### config.mk
export PLATFORM = ihp-sg13g2
export DESIGN_NAME = jedro_1_alu_core
export DESIGN_NICKNAME = d
export VERILOG_FILES = /design/src/rtl/jedro_1_alu_core.sv
export SDC_FILE = /design/constraint.sdc
export NUM_CORES = 1
export LEC_CHECK = 0
export BUFFER_PORTS_ARGS = -buffer_cell sg13g2_buf_2
export CAP_MARGIN = 0
export CELL_PAD_IN_SITES_DETAIL_PLACEMENT = 1
export CELL_PAD_IN_SITES_GLOBAL_PLACEMENT = 1
export CORE_ASPECT_RATIO = 1.1
export CORE_MARGIN = 24
export CORE_UTILIZATION = 46
export DETAILED_ROUTE_END_ITERATION = 16
export MAX_ROUTING_LAYER = Metal4
export PLACE_DENSITY_LB_ADDON = 0.1
export SYNTH_ARGS = -nofsm -noshare
export SYNTH_HDL_FRONTEND = slang
export SYNTH_SLANG_ARGS = --single-unit
### constraint.sdc
create_clock -name clk_i -period 3.1 [get_ports clk_i]
set_input_delay 0.62 -clock clk_i [delete_from_list [all_inputs] [get_ports clk_i]]
set_output_delay 0.62 -clock clk_i [all_outputs]
set_load 0.01 [all_outputs]
### src/rtl/jedro_1_alu_core.sv
// jedro_1_alu_core: single-cycle RV32I integer ALU with registered result,
// signed-overflow flag and writeback address/enable for regfile port C.
// Optional feature macro: JEDRO_1_ALU_ZERO_FLAG_EN (adds registered zero_o).
module jedro_1_alu_core #(
    parameter int unsigned DATA_WIDTH     = 32,
    parameter int unsigned REG_ADDR_WIDTH = 5,
    parameter int unsigned ALU_OP_WIDTH   = 4
) (
    input  logic                      clk_i,
    input  logic                      rstn_i,
    input  logic [ALU_OP_WIDTH-1:0]   alu_op_sel_i,
    input  logic [DATA_WIDTH-1:0]     opa_i,
    input  logic [DATA_WIDTH-1:0]     opb_i,
    output logic [DATA_WIDTH-1:0]     res_o,
    output logic                      overflow_o,
`ifdef JEDRO_1_ALU_ZERO_FLAG_EN
    output logic                      zero_o,
`endif
    input  logic [REG_ADDR_WIDTH-1:0] reg_alu_dest_addr_i,
    output logic [REG_ADDR_WIDTH-1:0] reg_alu_dest_addr_o,
    input  logic                      alu_reg_wb_i,
    output logic                      alu_reg_wb_o
);

    localparam int unsigned SHAMT_W = $clog2(DATA_WIDTH);
    localparam int unsigned MSB     = DATA_WIDTH - 1;

    localparam logic [ALU_OP_WIDTH-1:0] OP_ADD  = ALU_OP_WIDTH'(4'b0000);
    localparam logic [ALU_OP_WIDTH-1:0] OP_SUB  = ALU_OP_WIDTH'(4'b1000);
    localparam logic [ALU_OP_WIDTH-1:0] OP_SLL  = ALU_OP_WIDTH'(4'b0001);
    localparam logic [ALU_OP_WIDTH-1:0] OP_SLT  = ALU_OP_WIDTH'(4'b0010);
    localparam logic [ALU_OP_WIDTH-1:0] OP_SLTU = ALU_OP_WIDTH'(4'b0011);
    localparam logic [ALU_OP_WIDTH-1:0] OP_XOR  = ALU_OP_WIDTH'(4'b0100);
    localparam logic [ALU_OP_WIDTH-1:0] OP_SRL  = ALU_OP_WIDTH'(4'b0101);
    localparam logic [ALU_OP_WIDTH-1:0] OP_SRA  = ALU_OP_WIDTH'(4'b1101);
    localparam logic [ALU_OP_WIDTH-1:0] OP_OR   = ALU_OP_WIDTH'(4'b0110);
    localparam logic [ALU_OP_WIDTH-1:0] OP_AND  = ALU_OP_WIDTH'(4'b0111);

    logic [DATA_WIDTH-1:0]     res_d, res_q;
    logic                      overflow_d, overflow_q;
    logic [REG_ADDR_WIDTH-1:0] dest_d, dest_q;
    logic                      wb_d, wb_q;
    logic                      legal_c;
    logic [SHAMT_W-1:0]        shamt_c;
    logic [DATA_WIDTH-1:0]     sum_c, diff_c;
    logic                      slt_c, sltu_c;

    assign shamt_c = opb_i[SHAMT_W-1:0];
    assign sum_c   = opa_i + opb_i;
    assign diff_c  = opa_i - opb_i;
    assign slt_c   = $signed(opa_i) < $signed(opb_i);
    assign sltu_c  = opa_i < opb_i;

    // Result, overflow and writeback-enable for the op presented this cycle
    always_comb begin
        res_d      = '0;
        overflow_d = 1'b0;
        legal_c    = 1'b1;
        case (alu_op_sel_i)
            OP_ADD: begin
                res_d      = sum_c;
                overflow_d = (opa_i[MSB] == opb_i[MSB]) && (sum_c[MSB] != opa_i[MSB]);
            end
            OP_SUB: begin
                res_d      = diff_c;
                overflow_d = (opa_i[MSB] != opb_i[MSB]) && (diff_c[MSB] != opa_i[MSB]);
            end
            OP_SLL:  res_d = opa_i << shamt_c;
            OP_SLT:  res_d = {{(DATA_WIDTH-1){1'b0}}, slt_c};
            OP_SLTU: res_d = {{(DATA_WIDTH-1){1'b0}}, sltu_c};
            OP_XOR:  res_d = opa_i ^ opb_i;
            OP_SRL:  res_d = opa_i >> shamt_c;
            OP_SRA:  res_d = $unsigned($signed(opa_i) >>> shamt_c);
            OP_OR:   res_d = opa_i | opb_i;
            OP_AND:  res_d = opa_i & opb_i;
            default: legal_c = 1'b0;
        endcase
        dest_d = reg_alu_dest_addr_i;
        // x0 is never written; illegal ops never write
        wb_d   = alu_reg_wb_i && legal_c && (reg_alu_dest_addr_i != '0);
    end

    // Output pipeline register with synchronous active-high reset
    always_ff @(posedge clk_i) begin
        if (rstn_i) begin
            res_q      <= '0;
            overflow_q <= 1'b0;
            dest_q     <= '0;
            wb_q       <= 1'b0;
        end else begin
            res_q      <= res_d;
            overflow_q <= overflow_d;
            dest_q     <= dest_d;
            wb_q       <= wb_d;
        end
    end

    assign res_o               = res_q;
    assign overflow_o          = overflow_q;
    assign reg_alu_dest_addr_o = dest_q;
    assign alu_reg_wb_o        = wb_q;

`ifdef JEDRO_1_ALU_ZERO_FLAG_EN
    logic zero_d, zero_q;

    assign zero_d = (res_d == '0);

    // Zero flag registered alongside the result
    always_ff @(posedge clk_i) begin
        if (rstn_i) begin
            zero_q <= 1'b0;
        end else begin
            zero_q <= zero_d;
        end
    end

    assign zero_o = zero_q;
`endif

endmodule

==> impl_metrics.csv, run 1 <==
group,metric,value,unit
power,clock_power_share,17.7,%
power,peakVddDrop,2.588,mV
setup_path,worst-endpoint-required,3160,ps
global_routing,number_of_global_route_vias_before_repair,11282,
hold_path,hold_removal_path_class,"in -> reg",
synthesis,synth_area_leader_cell,"sg13g2_mux2_1",
place,place.detailed.hpwl,46200,µm
die,placementRows,51,
hold_path,hold_path.startpoint,"alu_reg_wb_i",
place,finalWeightedCongestion,0.7391,
power,static-leakage-power,935.4,nW
synthesis,main_synth_ff_type,"sg13g2_dfrbpq_1",
power,comb_power_share,47.9,%
cts,holdBufCountCts,0,
synthesis,synth.cell_area,0.01596,mm²
global_routing,globalRouteOverflowTotal,0,
power,sequentialPowerShare,34.4,%
setup_path,cpMaxStageDelayCell,"sg13g2_a221oi_1",
hold_path,min_to,"alu_reg_wb_o",
synthesis,yosys_register_bits,39,
setup_path,worst_ep_arrival_time,3070,ps
die,die_w,225.6,µm
timing,finalSetupTns,0,ps
power,power.switching,0.7817,mW
final_layout,num_antenna_cells,0,
run,drv.max_cap_violation_count,0,
final_layout,layout_commonest_cell,"sg13g2_nor2_1",
cts,max-clock-path-buffers,2,
global_routing,groute.layer.metal2.usage,32.20,%
die,io-pin-count,115,
setup_path,cp-end-kind,"register",
die,die_area,0.05491,mm²
routing,wl_per_cell,33.06,µm
setup_path,crit_path_max_incr_delay,370,ps
routing,drc,0,
place,placedInstanceArea,0.01718,mm²
synthesis,syn-instance-count,1461,
die,placeableCoreArea,0.03424,mm²
setup_path,timing.setup.critical_path_class,"in -> reg",
setup_path,cpLargestDelayFamily,"compound AO/OA/AOI/OAI gates",
synthesis,synthTopCellsByArea,"sg13g2_mux2_1 12%, sg13g2_dfrbpq_1 12%, sg13g2_nor2_1 9.9%",
synthesis,yosys.area.top_type_share,12.05,%
global_routing,grt_pass1_wl,80880,µm
final_layout,layout.cells.most_common_list,"217 x sg13g2_nor2_1, 168 x sg13g2_a21oi_1, 157 x sg13g2_buf_1",
cts,cts_tree,"done",
die,tap-cell-count,0,
final_layout,design.final.nets,1725,
cts,h-tree-depth,3,
global_routing,grt_util_all_layers,17.81,%
timing,tightestPinTransition,707.5,ps
global_routing,grt_antenna_before_repair,0,
die,floorplan.initialDensity,46.62,%
place,dp_worst_setup_slack,-173.8,ps
routing,vias_per_std_cell,6.860,
power,power_report.internal_total,1.323,mW
synthesis,synth.lib_cells_used.distinct,37,
timing,setup_ws_final,88.89,ps
timing,final-max-slew-violation-count,0,
timing,fmax,332.1,MHz
power,pwr_density,120.6,mW/mm²
final_layout,area_growth,9.320,%
cts,numCtsBuffers,9,
timing,slew_headroom,71.78,%
cts,clock_sinks,39,
synthesis,sequential_element_share_of_the_synthesized_area,11.97,%
setup_path,setup.worst_path.start_class,"primary input",
synthesis,avgSynthCellArea,10.93,µm²
global_routing,largest_net_degree_at_the_start_of_global_routing,9,
timing,setup-violations-final,0,
routing,vias,11305,
routing,drt_first_iter_violations,963,
timing,hold_viol,0,
global_routing,groute.layer.metal4.usage,0.9533,%
routing,detail_route.wirelength,54480,µm
timing,grt_setup_unrepaired,"true",
final_layout,stdcell_area,0.01745,mm²
synthesis,synthesis.yosys.warnings,1,
final_layout,fin_util,50.97,%
routing,total_iterations_of_the_first_detailed_routing_run,5,
global_routing,global_route.usage.metal3,19.70,%
timing,final.min_clock_period,3011,ps
cts,clk_root_buffer_cell,"sg13g2_buf_8",
die,dieHeight,243.4,µm
setup_path,critPathMaxFanout,6,
final_layout,drive_above_1_share,9.163,%
hold_path,worstHoldPathCells,3,
power,netSwitchingFraction,37.13,%
place,portBuffers,114,
run_status,outcome,"completed",
cts,worst_setup_hold_path_clk_slew,30,ps
global_routing,gr-max-usage-layer,"Metal2",
routing,drt.antenna.violating_nets,0,
setup_path,timing.critical_path.cells,"buf_2 > inv_1 > a221oi_1 > buf_1 > nor4_2 > o21ai_1 > a21o_2 > o21ai_1 > a221oi_1 > buf_2 > o21ai_1 > a221oi_1 > buf_2 > nor3_2 > mux2_1 > mux2_1 > a21oi_2",
timing,drv_fanout,0,
timing,finalCritPeriodShare,97.13,%
setup_path,cp.buffers_inverters,5,
-- worst min-delay path, cell delays in order --
cell and delay, ps:
sg13g2_buf_2 60, sg13g2_o21ai_1 40, sg13g2_nor2_1 30
-- synth_stat cells, types with 11 or more instances --
cell and number:
sg13g2_or2_1 15, sg13g2_buf_4 17, sg13g2_and2_1 36, sg13g2_a22oi_1 33, sg13g2_nor2_1 217, sg13g2_buf_1 114
sg13g2_inv_1 49, sg13g2_nand2b_1 41, sg13g2_a21o_1 33, sg13g2_a21oi_1 168, sg13g2_dfrbpq_1 39, sg13g2_nand2_1 151
sg13g2_a221oi_1 53, sg13g2_buf_2 11, sg13g2_xor2_1 22, sg13g2_nor2b_1 28, sg13g2_nand3_1 46, sg13g2_xnor2_1 39
sg13g2_nor4_1 13, sg13g2_mux2_1 106, sg13g2_o21ai_1 148, sg13g2_nor3_1 35
-- worst max-delay path by stage --
stage                   from    endpoint  slack, ps  depth (start not counted)
global placement    opb_i[0]  overflow_o        -50                         15
global route        opa_i[5]  overflow_o        -30                         15
floorplan           opa_i[4]  overflow_o        340                         16
detailed placement  opb_i[0]  overflow_o       -170                         15
finish              opa_i[1]  overflow_o         90                         17
CTS                 opb_i[0]  overflow_o         30                         15
-- area by class of cell --
cell class | instances | area, µm²
Sequential cell | 39 | 1911
Clock buffer | 9 | 212.3
Multi-Input combinational cell | 1221 | 12410
Fill cell | 2781 | 16790
Inverter | 52 | 288.5
Timing Repair Buffer | 287 | 2339
Tie cell | 39 | 283.0
Clock inverter | 1 | 5.443
-- cells by family (layout without fill, tap and decap cells) --
logic type      count (synthesis)  after routing  share of synthesized area [%]
mux                           108            108                          12.53
simple gates                  615            615                          31.76
buf+inv                       200            349                          10.32
compound gates                437            437                          27.83
other cells                     1             39                        0.04547
xor+xnor                       61             61                          5.547
flops                          39             39                          11.97
-- registers in the layout, indices dropped and copies added (netlist names) --
signal and cells:
res_o 32, reg_alu_dest_addr_o 5, alu_reg_wb_o 1, overflow_o 1
-- metal layers --
layer   part of all wire [%]  routed length, µm  up-vias
Metal1                     -                  -     5429
Metal2                    50              27010     5429
Metal3                    44              24000      447
Metal4                   6.4               3478        0
Metal5                     0                  0        -
-- per-stage QoR --
| stage | std cells | hold WS (ps) | power [mW] |
|---|---|---|---|
| 5_1_grt | 1648 | 571.7 | 2.221 |
| 4_1_cts | 1644 | 583.2 | 2.090 |
| 3_3_place_gp | 1634 | 783.4 | 1.686 |
| 6_report | 1648 | 598.3 | 2.105 |
| 2_1_floorplan | 1499 | 707.4 | 1.418 |
| 3_5_place_dp | 1634 | 783.3 | 1.705 |
-- power by group through the flow --
| stage | registers, mW | clock network, mW | logic (mW) |
|---|---|---|---|
| global route | 0.725 | 0.404 | 1.09 |
| finish | 0.724 | 0.374 | 1.01 |
| floorplan | 0.737 | 0 | 0.681 |
| detailed placement | 0.730 | 0 | 0.975 |
| global placement | 0.730 | 0 | 0.956 |
| CTS | 0.724 | 0.385 | 0.981 |
-- repair_timing --
action | in CTS | in global routing
setup endpoints to repair | 0 | 9
setup buffers | 0 | 4
gates resized for setup | 0 | 3
No activity file was read; power rests on OpenSTA's default activity.
==> run 2, diff against run 1 <==
--- a/config.mk
+++ b/config.mk
@@ -12,6 +12,7 @@
 export CORE_ASPECT_RATIO = 1.1
 export CORE_MARGIN = 24
 export CORE_UTILIZATION = 46
+export CTS_BUF_LIST = sg13g2_buf_16
 export DETAILED_ROUTE_END_ITERATION = 16
 export MAX_ROUTING_LAYER = Metal4
 export PLACE_DENSITY_LB_ADDON = 0.1
==> run 2 against run 1 <==
Cell count is 0.24% higher. Sequential share of layout area is 0.15 points lower. Hold slack better by 14 ps. Routed wire length is 0.77% higher. Design area is 1.4% higher. Power is 12% higher.
==> impl_metrics.csv, run 2 (synthesis results as in run 1) <==
group,metric,value,unit
final_layout,fin_util,51.69,%
routing,vias,11379,
power,peakVddDrop,3.468,mV
routing,drt.antenna.violating_nets,0,
routing,drt_first_iter_violations,936,
routing,total_iterations_of_the_first_detailed_routing_run,5,
timing,finalSetupTns,0,ps
global_routing,grt_util_all_layers,17.91,%
die,io-pin-count,115,
die,die_area,0.05491,mm²
cts,numCtsBuffers,9,
final_layout,drive_above_1_share,9.383,%
place,place.detailed.hpwl,46200,µm
global_routing,largest_net_degree_at_the_start_of_global_routing,9,
final_layout,layout.cells.most_common_list,"217 x sg13g2_nor2_1, 168 x sg13g2_a21oi_1, 159 x sg13g2_buf_1",
cts,clk_root_buffer_cell,"sg13g2_buf_16",
cts,clock_sinks,39,
timing,slew_headroom,69.27,%
cts,cts_tree,"done",
place,finalWeightedCongestion,0.7391,
power,static-leakage-power,923.7,nW
run_status,outcome,"completed",
timing,drv_fanout,0,
die,die_w,225.6,µm
setup_path,timing.setup.critical_path_class,"in -> reg",
routing,metal3WireLength,24180,µm
routing,drc,0,
timing,tightestPinTransition,770.5,ps
setup_path,cp.buffers_inverters,5,
power,pwr_density,133.2,mW/mm²
timing,setup-violations-final,0,
cts,worst_setup_hold_path_clk_slew,20,ps
die,placementRows,51,
routing,metal2_wire_length,27190,µm
setup_path,worst_ep_arrival_time,3040,ps
setup_path,timing.critical_path.cells,"buf_2 > inv_1 > a221oi_1 > buf_2 > buf_1 > nor4_2 > o21ai_1 > a21o_2 > o21ai_1 > a221oi_1 > buf_2 > nor4_1 > nor3_2 > nor3_2 > mux2_1 > mux2_1 > a21oi_2",
timing,finalCritPeriodShare,96.50,%
final_layout,largest_register_ffs,32,
setup_path,worst-path-stages,17,
setup_path,cpLargestDelayFamily,"compound AO/OA/AOI/OAI gates",
setup_path,cpMaxStageDelayCell,"sg13g2_nor4_1",
setup_path,setup.worst_path.start_class,"primary input",
timing,setup_ws_final,108.6,ps
setup_path,crit_path_end,"overflow_o",
run,drv.max_cap_violation_count,0,
setup_path,crit_path_max_incr_delay,260,ps
routing,detail_route.wirelength,54900,µm
routing,vias_per_std_cell,6.888,
routing,wl_per_cell,33.23,µm
timing,fmax,334.3,MHz
global_routing,globalRouteOverflowTotal,0,
routing,wl_metal4,3538,µm
place,dp_worst_setup_slack,-173.8,ps
hold_path,hold_removal_path_class,"in -> reg",
final_layout,design.final.nets,1729,
global_routing,number_of_global_route_vias_before_repair,11269,
place,portBuffers,114,
global_routing,grt_pass1_wl,81340,µm
global_routing,grt_antenna_before_repair,0,
setup_path,crit_top_cell,"sg13g2_buf_2",
final_layout,area_growth,10.85,%
final_layout,finalNonFillerCells,1652,
timing,final.min_clock_period,2991,ps
die,tap-cell-count,0,
die,placeableCoreArea,0.03424,mm²
cts,h-tree-depth,3,
setup_path,critPathMaxFanout,6,
place,cell_count_after_placement,1634,
final_layout,num_antenna_cells,0,
timing,final-max-slew-violation-count,0,
final_layout,layout_commonest_cell,"sg13g2_nor2_1",
die,dieHeight,243.4,µm
setup_path,worst-endpoint-required,3150,ps
die,floorplan.initialDensity,46.62,%
setup_path,timing.critical_path.from,"opa_i[1]",
setup_path,cp-end-kind,"register",
cts,max-clock-path-buffers,2,
timing,hold_viol,0,
-- run 2: changes by cell type in the layout (fill, tap and decap cells not counted), sizes merged --
| cell | previous run | this run |
|---|---|---|
| buf | 296 | 300 |
-- run 2: worst min path at each step --
stage | start | endpoint | slack, ps | cells past startpoint
floorplan | alu_reg_wb_i | alu_reg_wb_o | 710 | 2
global placement | reg_alu_dest_addr_i[0] | reg_alu_dest_addr_o[0] | 780 | 2
CTS | reg_alu_dest_addr_i[4] | reg_alu_dest_addr_o[4] | 590 | 2
global route | reg_alu_dest_addr_i[3] | reg_alu_dest_addr_o[3] | 590 | 2
finish | reg_alu_dest_addr_i[0] | reg_alu_dest_addr_o[0] | 610 | 2
detailed placement | alu_reg_wb_i | alu_reg_wb_o | 780 | 3
-- run 2: power breakdown --
part | switching [mW] | internal, mW
clock network | 0.198 | 0.422
logic | 0.620 | 0.390
registers | 0.00442 | 0.721
total | 0.823 | 1.53
-- run 2: through the flow --
step | power [mW] | instance area, µm² | hold slack [ps]
after floorplan | 1.418 | 16240 | 707.4
after global placement | 1.686 | 17180 | 783.4
after detailed placement | 1.705 | 17180 | 783.3
after CTS | 2.334 | 17590 | 594.0
after global routing | 2.471 | 17700 | 593.1
final | 2.358 | 17700 | 612.4
-- run 2: what timing repair did --
action / in CTS / in global routing
resized for setup: 0 / 5
endpoints found under the setup margin: 0 / 10
setup buffers: 0 / 8
hold buffers: 0 / 0
-- run 2: layout make-up --
type | count | area (µm²)
fill | 2766 | 16540
multi-input combinational | 1221 | 12430
timing repair buffer | 291 | 2366
sequential | 39 | 1911
clock buffer | 9 | 408.2
inverter | 52 | 288.5
tie | 39 | 283.0
clock inverter | 1 | 5.443
-- run 2: layer usage --
layer,share of wire [%],vias up,global-route usage (%)
Metal5,0,-,-
Metal3,44,487,19.76
Metal4,6.4,0,0.9129
Metal2,50,5460,32.49
Metal1,-,5432,-
